==> config.mk <==
export PLATFORM = ihp-sg13g2
export DESIGN_NAME = mem_stage_flat
export DESIGN_NICKNAME = d
export VERILOG_FILES = /design/src/rtl/mem_stage_if.sv /design/src/rtl/mem_stage.sv /design/src/flat_wrapper.sv
export SDC_FILE = /design/constraint.sdc
export NUM_CORES = 1
export LEC_CHECK = 0
export ABC_CLOCK_PERIOD_IN_PS = 1800
export BUFFER_PORTS_ARGS = -buffer_cell sg13g2_buf_4
export CAP_MARGIN = 10
export CORE_MARGIN = 20
export CORE_UTILIZATION = 26
export DETAILED_ROUTE_END_ITERATION = 10
export PLACE_DENSITY = 0.51
export SYNTH_ARGS = -nofsm -noshare
export SYNTH_HDL_FRONTEND = slang
export SYNTH_SLANG_ARGS = --single-unit
==> constraint.sdc <==
create_clock -name clk -period 1.8 [get_ports clk]
set_input_delay 0.27 -clock clk [delete_from_list [all_inputs] [get_ports clk]]
set_output_delay 0.27 -clock clk [all_outputs]
set_load 0.01 [all_outputs]
==> src/rtl/mem_stage_if.sv <==
// mem_stage_if: data-memory req/ack port; master = mem_stage, slave = memory
`ifndef ADD_ALU
`define ADD_ALU 4'd0
`endif
`ifndef LW_ALU
`define LW_ALU 4'd10
`endif
`ifndef SW_ALU
`define SW_ALU 4'd11
`endif
interface mem_stage_if;
  logic        req;
  logic        we;
  logic [31:0] addr;
  logic [31:0] wdata;
  logic [31:0] rdata;
  logic        ack;
  modport master (output req, we, addr, wdata, input rdata, ack);
  modport slave (input req, we, addr, wdata, output rdata, ack);
endinterface

==> src/rtl/mem_stage.sv <==
// mem_stage: RV32 MEM stage; EX bundle in, dmem req/ack port (dmem), one-cycle WB pulse out, fault on misalign/timeout
module mem_stage #(
  parameter int TIMEOUT = 16,
  parameter int CNT_W   = 5
) (
  input  logic               clk,
  input  logic               reset,
  input  logic               valid_ex,
  input  logic [3:0]         alu_op_ex,
  input  logic [31:0]        mem_addr_ex,
  input  logic [31:0]        store_data_ex,
  input  logic [31:0]        rd_data_ex,
  input  logic [4:0]         rd_addr_ex,
  input  logic               rd_we_ex,
  input  logic [31:0]        inst_ex,
  output logic               mem_ready,
  mem_stage_if.master        dmem,
  output logic               wb_valid,
  output logic [4:0]         wb_rd_addr,
  output logic               wb_rd_we,
  output logic [31:0]        wb_rd_data,
  output logic [31:0]        wb_inst,
  output logic               mem_fault
);
  typedef enum logic {IDLE, ACCESS} state_t;
  localparam logic             TO_EN = TIMEOUT != 0;
  localparam logic [CNT_W-1:0] LAST  = CNT_W'(TIMEOUT - 1);
  state_t           state, state_d;
  logic [CNT_W-1:0] wait_cnt, cnt_d;
  logic             we_q, we_d;
  logic [31:0]      addr_q, addr_d, wdata_q, wdata_d;
  logic             wb_valid_d, wb_we_d, fault_d;
  logic [4:0]       wb_addr_d;
  logic [31:0]      wb_data_d, wb_inst_d;
  logic [4:0]       lat_addr, lat_addr_d;
  logic             lat_we, lat_we_d;
  logic [31:0]      lat_inst, lat_inst_d;
  logic             accept, is_sw, is_mem, misalign, timeout_hit;
  assign mem_ready   = (state == IDLE) && !reset;
  assign accept      = valid_ex && mem_ready;
  assign is_sw       = alu_op_ex == `SW_ALU;
  assign is_mem      = is_sw || alu_op_ex == `LW_ALU;
  assign misalign    = |mem_addr_ex[1:0];
  assign timeout_hit = TO_EN && wait_cnt == LAST;
  assign dmem.req    = state == ACCESS;
  assign dmem.we     = we_q;
  assign dmem.addr   = addr_q;
  assign dmem.wdata  = wdata_q;
  always_comb begin
    state_d    = state;
    cnt_d      = wait_cnt;
    we_d       = we_q;
    addr_d     = addr_q;
    wdata_d    = wdata_q;
    wb_valid_d = 1'b0;
    fault_d    = 1'b0;
    wb_addr_d  = wb_rd_addr;
    wb_we_d    = wb_rd_we;
    wb_data_d  = wb_rd_data;
    wb_inst_d  = wb_inst;
    lat_addr_d = lat_addr;
    lat_we_d   = lat_we;
    lat_inst_d = lat_inst;
    if (state == IDLE) begin
      if (accept && is_mem && !misalign) begin
        state_d    = ACCESS;
        cnt_d      = '0;
        we_d       = is_sw;
        addr_d     = mem_addr_ex;
        wdata_d    = is_sw ? store_data_ex : 32'd0;
        lat_addr_d = rd_addr_ex;
        lat_we_d   = rd_we_ex;
        lat_inst_d = inst_ex;
      end else if (accept) begin
        wb_valid_d = 1'b1;
        fault_d    = is_mem;
        wb_addr_d  = rd_addr_ex;
        wb_we_d    = !is_mem && rd_we_ex && rd_addr_ex != 5'd0;
        wb_data_d  = is_mem ? 32'd0 : rd_data_ex;
        wb_inst_d  = inst_ex;
      end
    end else if (dmem.ack || timeout_hit) begin
      state_d    = IDLE;
      wb_valid_d = 1'b1;
      fault_d    = !dmem.ack;
      wb_addr_d  = lat_addr;
      wb_we_d    = dmem.ack && !we_q && lat_we && lat_addr != 5'd0;
      wb_data_d  = dmem.ack && !we_q ? dmem.rdata : 32'd0;
      wb_inst_d  = lat_inst;
    end else begin
      cnt_d = &wait_cnt ? wait_cnt : wait_cnt + 1'b1;
    end
  end
  always_ff @(posedge clk) begin
    if (reset) begin
      state      <= IDLE;
      wait_cnt   <= '0;
      we_q       <= 1'b0;
      addr_q     <= '0;
      wdata_q    <= '0;
      wb_valid   <= 1'b0;
      mem_fault  <= 1'b0;
      wb_rd_addr <= '0;
      wb_rd_we   <= 1'b0;
      wb_rd_data <= '0;
      wb_inst    <= '0;
      lat_addr   <= '0;
      lat_we     <= 1'b0;
      lat_inst   <= '0;
    end else begin
      state      <= state_d;
      wait_cnt   <= cnt_d;
      we_q       <= we_d;
      addr_q     <= addr_d;
      wdata_q    <= wdata_d;
      wb_valid   <= wb_valid_d;
      mem_fault  <= fault_d;
      wb_rd_addr <= wb_addr_d;
      wb_rd_we   <= wb_we_d;
      wb_rd_data <= wb_data_d;
      wb_inst    <= wb_inst_d;
      lat_addr   <= lat_addr_d;
      lat_we     <= lat_we_d;
      lat_inst   <= lat_inst_d;
    end
  end
endmodule

==> src/flat_wrapper.sv <==
// flat-port wrapper written by rule: the top's interface ports become plain ports
module mem_stage_flat 
#(
  parameter int TIMEOUT = 16,
  parameter int CNT_W   = 5
)
  (clk, reset, valid_ex, alu_op_ex, mem_addr_ex, store_data_ex, rd_data_ex, rd_addr_ex, rd_we_ex, inst_ex, mem_ready, wb_valid, wb_rd_addr, wb_rd_we, wb_rd_data, wb_inst, mem_fault, dmem_req, dmem_we, dmem_addr, dmem_wdata, dmem_rdata, dmem_ack);
  mem_stage_if dmem_i ();
  input  logic clk;
  input  logic reset;
  input  logic valid_ex;
  input  logic [3:0] alu_op_ex;
  input  logic [31:0] mem_addr_ex;
  input  logic [31:0] store_data_ex;
  input  logic [31:0] rd_data_ex;
  input  logic [4:0] rd_addr_ex;
  input  logic rd_we_ex;
  input  logic [31:0] inst_ex;
  output logic mem_ready;
  output logic wb_valid;
  output logic [4:0] wb_rd_addr;
  output logic wb_rd_we;
  output logic [31:0] wb_rd_data;
  output logic [31:0] wb_inst;
  output logic mem_fault;
  output wire logic [$bits(dmem_i.req)-1:0] dmem_req;
  output wire logic [$bits(dmem_i.we)-1:0] dmem_we;
  output wire logic [$bits(dmem_i.addr)-1:0] dmem_addr;
  output wire logic [$bits(dmem_i.wdata)-1:0] dmem_wdata;
  input wire logic [$bits(dmem_i.rdata)-1:0] dmem_rdata;
  input wire logic [$bits(dmem_i.ack)-1:0] dmem_ack;
  assign dmem_req = dmem_i.req;
  assign dmem_we = dmem_i.we;
  assign dmem_addr = dmem_i.addr;
  assign dmem_wdata = dmem_i.wdata;
  assign dmem_i.rdata = dmem_rdata;
  assign dmem_i.ack = dmem_ack;
  mem_stage #(.TIMEOUT(TIMEOUT), .CNT_W(CNT_W)) u_core (.clk(clk), .reset(reset), .valid_ex(valid_ex), .alu_op_ex(alu_op_ex), .mem_addr_ex(mem_addr_ex), .store_data_ex(store_data_ex), .rd_data_ex(rd_data_ex), .rd_addr_ex(rd_addr_ex), .rd_we_ex(rd_we_ex), .inst_ex(inst_ex), .mem_ready(mem_ready), .dmem(dmem_i), .wb_valid(wb_valid), .wb_rd_addr(wb_rd_addr), .wb_rd_we(wb_rd_we), .wb_rd_data(wb_rd_data), .wb_inst(wb_inst), .mem_fault(mem_fault));
endmodule
Yosys cells after proc, flatten, opt, wreduce, memory -nomap -nowiden
Cells that the tools add are included. W data, S select, Z words.

Add/subtract/negate cells: 1. Eq/ne operators: 7. Multiplexer cells: 34. Bitwise operators: 1. Reductions and logical operators: 25.

Operator list (number): $mux W32 (11); $mux W5 (8); $mux W1 (15); $reduce_bool A5 Y1 (2); $logic_and A1 B1 Y1 (9); $eq A4 B4 Y1 const B (2); $ne A2 B2 Y1 const B (3); $reduce_and A3 Y1 (2); $add A5 B1 Y5 const B (1); $eq A5 B4 Y1 const B (1); $logic_not A1 Y1 (5); $reduce_and A5 Y1 (1); $reduce_bool A2 Y1 (2); $logic_or A1 B1 Y1 (2); $ne A2 B1 Y1 const B (1); $reduce_and A2 Y1 (1); $reduce_or A2 Y1 (1); $not A1 Y1 (1).

Bits in registers: 181.

Depth between registers and ports, before layout
Gate-level depths: netlist (run 1).

Word-level depth: 8. Mapped depth: 8.

Worst setup path after synthesis (run 1)
OpenSTA, ideal clock, no wires.

Path kind: input port to flip-flop. Start: input alu_op_ex[2]. End: register u_core.wb_inst[0]. Arrival time: 1074 ps. Required time: 1662 ps. Path slack: 588 ps. Stages on the path: 8. Path buffers: 4. Path through: nand3b_1 -> buf_4 -> or2_1 -> buf_4 -> a21o_2 -> buf_16 -> buf_16 -> a221oi_1.

Cells in the longest elaborated chain, start to end: 6. Elaborated cells on any way between the ends: 7.

Ends and longest elaborated chain: start: declaration (RTL line flat_wrapper.sv:12) `input logic [3:0] alu_op_ex;`; $eq A4 B4 Y1 (no line); $logic_or A1 B1 Y1 (no line) *; $logic_and A1 B1 Y1 * (2 in a row) (RTL line mem_stage.sv:65) `if (accept && is_mem && !misalign) begin`; $ne A2 B1 Y1 (no line) *; $reduce_and A3 Y1 (no line) *; end signal: assignment (RTL line mem_stage.sv:121) `wb_inst <= wb_inst_d;`; end: declaration (RTL line mem_stage.sv:22) `output logic [31:0] wb_inst,`.

Every way passes the cells marked *; elsewhere a longest branch is shown, timed or not. A chain may end at the register's enable or synchronous reset.

Worst setup path after layout (run 1)
Start: register u_core.state (netlist: u_core.dmem.req). End: output mem_ready.

Cells in the longest elaborated chain, start to end: 2.

Ends and longest elaborated chain: start: declaration (RTL line mem_stage.sv:28) `state_t state, state_d;`; start signal: assignment (RTL line mem_stage.sv:111) `state <= state_d;`; $not A1 Y1 (no line); $logic_and A1 B1 Y1 (RTL line mem_stage.sv:39) `assign mem_ready = (state == IDLE) && !reset;`; end: declaration (RTL line flat_wrapper.sv:19) `output logic mem_ready;`.

No other way between the ends.

==> results of run 1 <==
==> state kept, by name, summed over array words and instances (netlist names) <==
register,cells
u_core.dmem.addr,32
u_core.dmem.wdata,32
u_core.lat_inst,32
u_core.wb_inst,32
u_core.wb_rd_data,32
u_core.lat_addr,5
u_core.wait_cnt,5
u_core.wb_rd_addr,5
u_core.dmem.req,1
u_core.dmem.we,1
u_core.lat_we,1
u_core.mem_fault,1
u_core.wb_rd_we,1
u_core.wb_valid,1
==> per-stage QoR <==
stage / instance area, um^2 / setup slack (ps) / cells / power, mW
after global placement: 21570 / 101.7 / 1431 / 6.361
after global routing: 23130 / 116.8 / 1491 / 10.65
final: 23130 / 277.1 / 1491 / 10.31
after detailed placement: 21570 / 102.5 / 1431 / 6.362
after CTS: 23130 / 216.0 / 1491 / 10.42
after floorplan: 17200 / 587.8 / 1069 / 5.943
==> cell families after synthesis <==
| logic type | share of synthesized area |
|---|---|
| AOI/OAI and AO/OA | 0.2143 |
| other | 0.0004567 |
| DFF | 0.5580 |
| and+or+nand+nor | 0.1395 |
| buffers and inverters | 0.08655 |
| muxes | 0.001142 |
==> power by group through the flow <==
stage                     registers [mW]  clock network [mW]  logic [mW]
after floorplan                     5.68                   0       0.266
after global placement              5.67                   0       0.691
after detailed placement            5.67                   0       0.690
after CTS                           5.62                4.11       0.693
after global routing                5.63                4.27       0.757
final                               5.62                4.00       0.688
==> worst register-to-register path, delay by kind of cell (launching register included) <==
| kind | cells | stage delay, ps |
|---|---|---|
| and+or+nand+nor | 2 | 310 |
| AOI/OAI and AO/OA | 2 | 270 |
| DFF | 1 | 260 |
| buffers and inverters | 3 | 470 |
==> per-layer routing <==
metal	global-route usage	vias up	share of wire
Metal1	-	4340	-
Metal2	0.1496	3603	0.47
Metal3	0.1309	61	0.52
Metal4	0.001572	0	0.012
Metal5	0	-	0
==> synth_stat cells (4+ instances only) <==
library cell  instances
inv_1                 6
nand2_1             172
o21ai_1              41
dfrbpq_1            181
buf_8                12
buf_16                8
buf_4                13
buf_1                50
nand2b_1             39
a22oi_1              35
a221oi_1             70
a21oi_1             179
nand3_1              35
nor3_1                4
buf_2                16
and2_1                4
nor2_1                4
==> layout make-up <==
type / count / area, um^2 / share of cell area
tie: 181 / 1314 / 0.05678
inverter: 6 / 32.66 / 0.001412
clock inverter: 11 / 59.88 / 0.002588
clock buffer: 49 / 1504 / 0.06502
multi-input combinational: 602 / 5643 / 0.2439
timing repair buffer: 461 / 5714 / 0.2470
sequential: 181 / 8867 / 0.3833
==> placed cells by master, fill, tap and decap left out, types with 17 or more instances in the layout <==
cell type,count
a221oi_1,70
inv_1,17
o21ai_1,41
nand2_1,172
a22oi_1,35
buf_8,35
nand3_1,35
dfrbpq_1,181
nand2b_1,39
buf_4,317
tiehi,181
buf_2,19
buf_1,123
a21oi_1,179
==> worst paths after layout <==
check | end | from | depth (start not counted) | slack, ps
setup / recovery | mem_ready | u_core.dmem.req$_SDFF_PP0_ | 5 | 280
hold / removal | u_core.dmem.addr[27]$_SDFFE_PP0P_ | mem_addr_ex[27] | 3 | 60
setup reg to reg | u_core.wb_rd_data[17]$_SDFFE_PP0P_ | u_core.dmem.req$_SDFF_PP0_ | 7 | 350
hold reg to reg | u_core.dmem.addr[0]$_SDFFE_PP0P_ | u_core.dmem.addr[0]$_SDFFE_PP0P_ | 1 | 270
==> run_results.csv, run 1 <==
group,metric,value,unit
outcome,status,"complete, but fails checks",
outcome,violations,"max-fanout violations",
sta,tns,0,ps
clocking,numCtsBuffers,49,
min_path,min_path_type,"input port to flip-flop",
sta,rsz0062_at_grt,"false",
setup_path,cpPeakStageDelay,260,ps
sta,finalClockSkew,9.471,ps
drt,routedWlPerCell,29.67,um
power_and_ir_drop,cellLeakagePower,2426,nW
sta,fin_crit_sh,0.8461,
sta,relSlewSlack,0.8773,
sta,finalMaxSlewViolations,0,
grt,first_global_vias,8965,
drt,wl_metal4,513,um
floorplanning,die_h,287.2,um
yosys,yosysTopAreaCell,"dfrbpq_1",
drt,first_pass_iters,4,
layout,nNetsFinal,1656,
layout,drive_above_1_share,0.2643,
clocking,post_cts_resized,0,
yosys,netlist_area,15890,um^2
sta,final_hold_viol_count,0,
grt,grt_usage,0.07020,
drt,route.metal3.wl,22840,um
layout,n_antenna_cell,0,
clocking,postCtsSetupRepairBufs,0,
yosys,synth_ff_type,"dfrbpq_1",
setup_path,crit_fanout,7,
floorplanning,ios,313,
floorplanning,dieWidth,287.2,um
power_and_ir_drop,p_int,8.606,mW
drt,drcViolationCount,0,
power_and_ir_drop,pwr-share-clk,0.388,
grt,grt_max_degree,17,
clocking,clockBufferDepth,3,
sta,drv_fanout,1,
clocking,tritoncts,"built",
clocking,clockRootBuffer,"buf_8",
run,drv_cap,0,
grt,antenna_found_initial,0,
clocking,ctsHoldBuffers,0,
setup_path,worstPathCellList,"buf_1 > buf_1 > buf_1 > nor2_1 > buf_4",
sta,finalSetupViolCount,0,
floorplanning,num_tap_cells,0,
power_and_ir_drop,power.switching,1.700,mW
sta,tightest_slew,307.8,ps
yosys,synth_cell_types,30,
yosys,synth.yosys.seq_area_share,0.5580,
grt,grt_pass1_wl,65630,um
setup_path,cp-start-kind,"flip-flop",
floorplanning,coreArea,59690,um^2
placed_design,port_buffers,312,
grt,gr-total-overflow,0,
clocking,insertion_delay,380,ps
power_and_ir_drop,combPwrFrac,0.067,
power_and_ir_drop,share_seq_of_total_power,0.545,
setup_path,cp_num_buf_inv,4,
setup_path,endpoint_kind,"primary output",
setup_path,crit_slowest_cell,"dfrbpq_1",
drt,ant_nets,0,
power_and_ir_drop,ir_drop,12900,uV
layout,fillers,3809,
yosys,ys_ff_latch,181,
drt,wl_metal2,20880,um
power_and_ir_drop,power.density,445.6,nW/um^2
yosys,yosys_warnings,1,
placed_design,hpwl,36270,um
clocking,clk_pin_slew_worst_paths,30,ps
clocking,cts_num_sinks,181,
sta,hold_slack,62.82,ps
setup_path,crit_family,"buffers and inverters",
layout,area_growth,45.56,%
yosys,syn_inst,889,
yosys,avgSynthCellArea,17.88,um^2
sta,min_period,1523,ps
setup_path,arrival,1250,ps
placed_design,globalplace.congestion,0.5880,
floorplanning,rows,64,
drt,vias,8004,
floorplanning,design.die.area,82500,um^2
layout,post-route-util,0.3876,
drt,drt-vias-per-instance,5.368,
power_and_ir_drop,switching_share,0.1649,
setup_path,critPathKind,"flip-flop to primary output",
floorplanning,start_util,0.2663,
drt,drt_iter0_drc,324,
setup_path,crit_required,1530,ps
yosys,synth_top_area_frac,0.5580,
setup_path,critical_path.most_common_cell,"buf_1",
drt,wl,44240,um
yosys,synth.area.top_cells,"dfrbpq_1, a21oi_1, nand2_1",
clocking,cts_max_level,5,
sta,fmaxAchievable,0.6566,GHz
No activity file was read; power rests on OpenSTA's default activity.
==> inputs of run 2 (changes only) <==
--- a/config.mk
+++ b/config.mk
@@ -5,13 +5,13 @@
 export SDC_FILE = /design/constraint.sdc
 export NUM_CORES = 1
 export LEC_CHECK = 0
-export ABC_CLOCK_PERIOD_IN_PS = 1800
+export ABC_CLOCK_PERIOD_IN_PS = 1400
 export BUFFER_PORTS_ARGS = -buffer_cell sg13g2_buf_4
 export CAP_MARGIN = 10
 export CORE_MARGIN = 20
 export CORE_UTILIZATION = 26
 export DETAILED_ROUTE_END_ITERATION = 10
-export PLACE_DENSITY = 0.51
+export PLACE_DENSITY = 0.53
 export SYNTH_ARGS = -nofsm -noshare
 export SYNTH_HDL_FRONTEND = slang
 export SYNTH_SLANG_ARGS = --single-unit
==> constraint.sdc (replaced) <==
create_clock -name clk -period 1.4 [get_ports clk]
set_input_delay 0.21 -clock clk [delete_from_list [all_inputs] [get_ports clk]]
set_output_delay 0.21 -clock clk [all_outputs]
set_load 0.01 [all_outputs]
==> run 2 against run 1 <==
The run still ends with max-fanout violations unresolved. Clock skew shrank 1.4 ps. Die area stayed put. Worst hold slack worse by 37 ps. Power rose by 31%. Worst setup slack worse by 180 ps. Final cell count rose by 7.2%. Critical path depth unchanged. Combinational power up 58%. Register-to-register slack got worse by 240 ps. Flip-flop and latch count unchanged. Sequential share of layout area down 3.0 points. Critical endpoint unchanged.
==> run_results.csv, run 2 (same netlist as run 1, synthesis figures left out) <==
group,metric,value,unit
setup_path,worstPathCellList,"buf_4 > buf_2 > buf_2 > nor2_2 > buf_4",
layout,mostFrequentLayoutCell,"buf_4",
drt,first_pass_iters,4,
grt,grt_usage,0.07147,
floorplanning,dieWidth,287.2,um
floorplanning,num_tap_cells,0,
sta,min_period,1302,ps
outcome,violations,"max-fanout violations",
sta,hold_slack,25.85,ps
setup_path,crit_fanout,8,
setup_path,crit_slowest_cell,"dfrbpq_2",
floorplanning,ios,313,
grt,antenna_found_initial,0,
sta,finalSetupViolCount,0,
setup_path,endpoint_kind,"primary output",
clocking,clk_pin_slew_worst_paths,30,ps
power_and_ir_drop,p_total,13.46,mW
layout,drive_above_1_share,0.2703,
sta,final_hold_viol_count,0,
setup_path,cp-start-kind,"flip-flop",
clocking,numCtsBuffers,49,
min_path,min_path_type,"input port to flip-flop",
grt,first_global_vias,9338,
drt,routedWlPerCell,28.53,um
setup_path,arrival,1090,ps
placed_design,dp.cells,1445,
drt,drcViolationCount,0,
floorplanning,die_h,287.2,um
grt,grt_max_degree,17,
sta,fin_crit_sh,0.9297,
clocking,clockRootBuffer,"buf_8",
power_and_ir_drop,ir_drop,6719,uV
placed_design,port_buffers,312,
floorplanning,rows,64,
grt,gr-total-overflow,0,
layout,multi_input_comb_area,5646,um^2
layout,n_antenna_cell,0,
layout,nNetsFinal,1763,
grt,grt_pass1_wl,67510,um
drt,vias,8469,
setup_path,cpPeakStageDelay,230,ps
floorplanning,design.die.area,82500,um^2
layout,fillers,3609,
drt,wl,45590,um
drt,drt-vias-per-instance,5.300,
floorplanning,start_util,0.2663,
run,drv_cap,0,
clocking,cts_max_level,5,
floorplanning,coreArea,59690,um^2
setup_path,cp_num_buf_inv,4,
setup_path,crit_required,1190,ps
clocking,clockBufferDepth,3,
setup_path,critPathKind,"flip-flop to primary output",
outcome,status,"complete, but fails checks",
layout,final_cell_mix,"buf_4, tiehi, a21oi_1, dfrbpq_1, nand2_1",
clocking,insertion_delay,380,ps
sta,drv_fanout,1,
sta,fmaxAchievable,0.7683,GHz
layout,area_growth,58.17,%
drt,drt_iter0_drc,369,
sta,finalClockSkew,8.089,ps
power_and_ir_drop,cellLeakagePower,2362,nW
sta,finalMaxSlewViolations,0,
placed_design,globalplace.congestion,0.5843,
setup_path,crit_family,"buffers and inverters",
sta,tightest_slew,214.0,ps
sta,relSlewSlack,0.9146,
power_and_ir_drop,power.density,535.6,nW/um^2
sta,tns,0,ps
layout,seqCellArea,8871,um^2
clocking,cts_num_sinks,181,
layout,fin_cells,1598,
placed_design,hpwl,36450,um
clocking,tritoncts,"built",
drt,ant_nets,0,
==> run 2: cell types whose count changed in the layout (fill, tap and decap cells not counted), sizes merged <==
cell / before / now
dlygate4sd3: 0 / 92
buf: 510 / 525
==> run 2: timing repair <==
action	in CTS	in global routing
gates resized for setup	3	5
pin swaps	0	1
endpoints found under the setup margin	2	19
setup buffers	0	1
endpoints found under the hold margin	90	2
hold buffers	90	2
==> run 2: path summary, 6_finish.rpt <==
| path | from | endpoint | slack [ps] | cells past startpoint |
|---|---|---|---|---|
| hold / removal | rd_addr_ex[0] | u_core.lat_addr[0]$_SDFFE_PP0P_ | 30 | 3 |
| hold reg to reg | u_core.dmem.addr[1]$_SDFFE_PP0P_ | u_core.dmem.addr[1]$_SDFFE_PP0P_ | 280 | 1 |
| setup reg to reg | u_core.dmem.req$_SDFF_PP0_ | u_core.lat_inst[10]$_SDFFE_PP0P_ | 110 | 6 |
| setup / recovery | u_core.dmem.req$_SDFF_PP0_ | mem_ready | 100 | 5 |
==> run 2: through the flow <==
stage               setup WS, ps    util  instance area, um^2
floorplan                  247.8       -                17200
global placement          -86.39  0.3692                22040
detailed placement        -125.5  0.3693                22040
CTS                        13.27  0.4202                25080
global route              -9.897  0.4211                25140
finish                     98.46  0.4211                25140
==> run 2: layout make-up <==
type                    count  share of cell area
tie cells                 181             0.05226
multi-input cells         602              0.2246
repair buffers            568              0.3067
clock inverters            11            0.002382
inverters                   6            0.001299
flip-flops and latches    181              0.3529
clock buffers              49             0.05984
==> run 2: worst min-delay path: stages <==
cell	delay, ps
buf_4	60
nand2_1	30
a21oi_1	50
==> run 2: per-layer routing <==
metal	vias up	track usage	part of all wire	routed length, um
Metal3	78	0.1261	0.49	22130
Metal5	-	0	0	0
Metal2	3831	0.1626	0.51	23030
Metal4	0	0.0003668	0.0092	420
Metal1	4560	-	-	-
==> run 2: power by group <==
group / internal, mW / switching [mW] / total, mW
clock: 3.42 / 1.73 / 5.15
sequential: 7.17 / 0.0571 / 7.23
combinational: 0.639 / 0.447 / 1.09
total: 11.2 / 2.23 / 13.5
==> inputs of run 3 (changes only) <==
--- a/config.mk
+++ b/config.mk
@@ -8,6 +8,7 @@
 export ABC_CLOCK_PERIOD_IN_PS = 1400
 export BUFFER_PORTS_ARGS = -buffer_cell sg13g2_buf_4
 export CAP_MARGIN = 10
+export CORE_ASPECT_RATIO = 1.25
 export CORE_MARGIN = 20
 export CORE_UTILIZATION = 26
 export DETAILED_ROUTE_END_ITERATION = 10
==> run 3 against run 2 <==
The flow still finishes with violations (max-fanout violations). Critical path depth rose by 2. Design area rose by 0.12%. Sequential power is essentially flat. Non-clock buffer count rose by 10. Largest power group unchanged. Largest cell class unchanged. Flip-flop and latch count unchanged. Critical path type is now flip-flop to flip-flop. Utilization fell by 0.24 points.
==> run_results.csv, run 3 (same netlist as run 1, synthesis figures left out) <==
group,metric,value,unit
outcome,status,"complete, but fails checks",
outcome,violations,"max-fanout violations",
setup_path,crit_required,1640,ps
sta,tightest_slew,223.9,ps
grt,first_global_vias,9190,
floorplanning,coreArea,60090,um^2
layout,nNetsFinal,1773,
power_and_ir_drop,p_int,11.23,mW
power_and_ir_drop,share_seq_of_total_power,0.538,
floorplanning,rows,72,
drt,wl,44380,um
layout,final_cell_mix,"buf_4, tiehi, dfrbpq_1",
power_and_ir_drop,pwr-share-clk,0.382,
clocking,numCtsBuffers,49,
floorplanning,start_util,0.2645,
run,drv_cap,0,
sta,final_hold_viol_count,0,
grt,antenna_found_initial,0,
setup_path,rr_endpoint,"u_core.wb_rd_data[15]$_SDFFE_PP0P_",
min_path,min_path_cells,3,
sta,fmaxAchievable,0.7626,GHz
layout,n_antenna_cell,0,
setup_path,critPathKind,"flip-flop to flip-flop",
setup_path,cp-start-kind,"flip-flop",
power_and_ir_drop,power.density,533.9,nW/um^2
layout,multi_input_comb_area,5654,um^2
power_and_ir_drop,switching_share,0.1643,
sta,drv_fanout,1,
grt,grt_pass1_wl,66300,um
clocking,clk_pin_slew_worst_paths,30,ps
floorplanning,design.die.area,82630,um^2
sta,finalSetupViolCount,0,
power_and_ir_drop,cellLeakagePower,2380,nW
layout,area_growth,58.35,%
setup_path,arrival,1550,ps
sta,min_period,1311,ps
layout,fillers,3670,
sta,fin_crit_sh,0.9367,
power_and_ir_drop,ir_drop,9551,uV
grt,grt_usage,0.07010,
clocking,clockBufferDepth,3,
floorplanning,die_h,316.4,um
layout,mostFrequentLayoutCell,"buf_4",
grt,gr-total-overflow,0,
min_path,hold_path.startpoint,"mem_addr_ex[28]",
setup_path,endpoint_kind,"flip-flop",
layout,drive_above_1_share,0.2662,
sta,finalMaxSlewViolations,0,
min_path,holdPathEnd,"u_core.dmem.addr[28]$_SDFFE_PP0P_",
sta,hold_slack,28.22,ps
layout,seqCellArea,8869,um^2
setup_path,regToRegStartpoint,"u_core.wait_cnt[0]$_SDFFE_PP0P_",
clocking,insertion_delay,380,ps
clocking,tritoncts,"built",
setup_path,crit_fanout,8,
floorplanning,dieWidth,261.1,um
power_and_ir_drop,p_total,13.44,mW
layout,post-route-util,0.4188,
drt,drcViolationCount,0,
placed_design,hpwl,35320,um
floorplanning,ios,313,
drt,drt_iter0_drc,295,
grt,grt_max_degree,17,
clocking,cts_max_level,5,
power_and_ir_drop,combPwrFrac,0.080,
placed_design,port_buffers,312,
drt,drt-vias-per-instance,5.287,
clocking,cts_num_sinks,181,
sta,finalClockSkew,5.428,ps
drt,first_pass_iters,4,
sta,tns,0,ps
sta,rsz0062_at_grt,"false",
min_path,min_path_type,"input port to flip-flop",
placed_design,globalplace.congestion,0.5827,
drt,routedWlPerCell,27.60,um
setup_path,r2r_cells,7,
clocking,clockRootBuffer,"buf_8",
floorplanning,num_tap_cells,0,
drt,ant_nets,0,
layout,fin_cells,1608,
power_and_ir_drop,power.switching,2.208,mW
setup_path,rrSetupSlack,90,ps
drt,vias,8501,
placed_design,dp.cells,1446,
sta,relSlewSlack,0.9107,
## run 3: metrics by stage
step / instance area, um^2 / setup WS [ps]
after floorplan: 17200 / 247.8
after global placement: 21940 / -126.4
after detailed placement: 21940 / -201.1
after CTS: 25120 / 48.48
after global routing: 25170 / 11.83
final: 25170 / 88.61
## run 3: worst max-delay path, stage by stage (launching register included)
cell and delay [ps]:
dfrbpq_1 250, nand3_1 160, buf_1 110, o21ai_1 120, a21o_2 150, buf_8 100, buf_1 160, a221oi_1 120
## run 3: cell type report
class                      instances  area share
clock buffer                      49     0.05977
clock inverter                    11    0.002379
inverter                           6    0.001298
multi-input combinational        602      0.2247
sequential                       181      0.3524
tie                              181     0.05220
timing repair buffer             578      0.3073
## run 3: routing by layer
layer	up-vias	track usage	routed length (um)
Metal5	-	0	0
Metal4	0	0.0006884	662
Metal3	78	0.1130	20210
Metal2	3837	0.1735	23500
Metal1	4586	-	-
## run 3: what timing repair did
item,CTS,global route
setup buffers,3,2
hold buffers,96,1
cloned,0,0
endpoints found under the setup margin,5,33
hold endpoints to repair,96,1
resized for setup,5,3
pin swaps,1,2
## run 3: worst max-delay path by stage
stage / start / endpoint / slack, ps
after floorplan: alu_op_ex[2] / u_core.wb_inst[0]$_SDFFE_PP0P_ / 250
after global placement: alu_op_ex[2] / u_core.dmem.wdata[14]$_SDFFE_PP0P_ / -130
after detailed placement: alu_op_ex[2] / u_core.dmem.wdata[17]$_SDFFE_PP0P_ / -200
after CTS: u_core.wait_cnt[0]$_SDFFE_PP0P_ / u_core.wb_rd_data[4]$_SDFFE_PP0P_ / 50
after global routing: u_core.dmem.req$_SDFF_PP0_ / u_core.wb_rd_data[30]$_SDFFE_PP0P_ / 10
final: u_core.wait_cnt[0]$_SDFFE_PP0P_ / u_core.wb_rd_data[15]$_SDFFE_PP0P_ / 90
## run 3: power groups by stage
stage	clock network, mW	logic [mW]	registers [mW]
global placement	0	0.898	7.29
finish	5.13	1.08	7.23
floorplan	0	0.342	7.30
CTS	5.26	1.08	7.23
global route	5.48	1.17	7.23
detailed placement	0	0.899	7.29
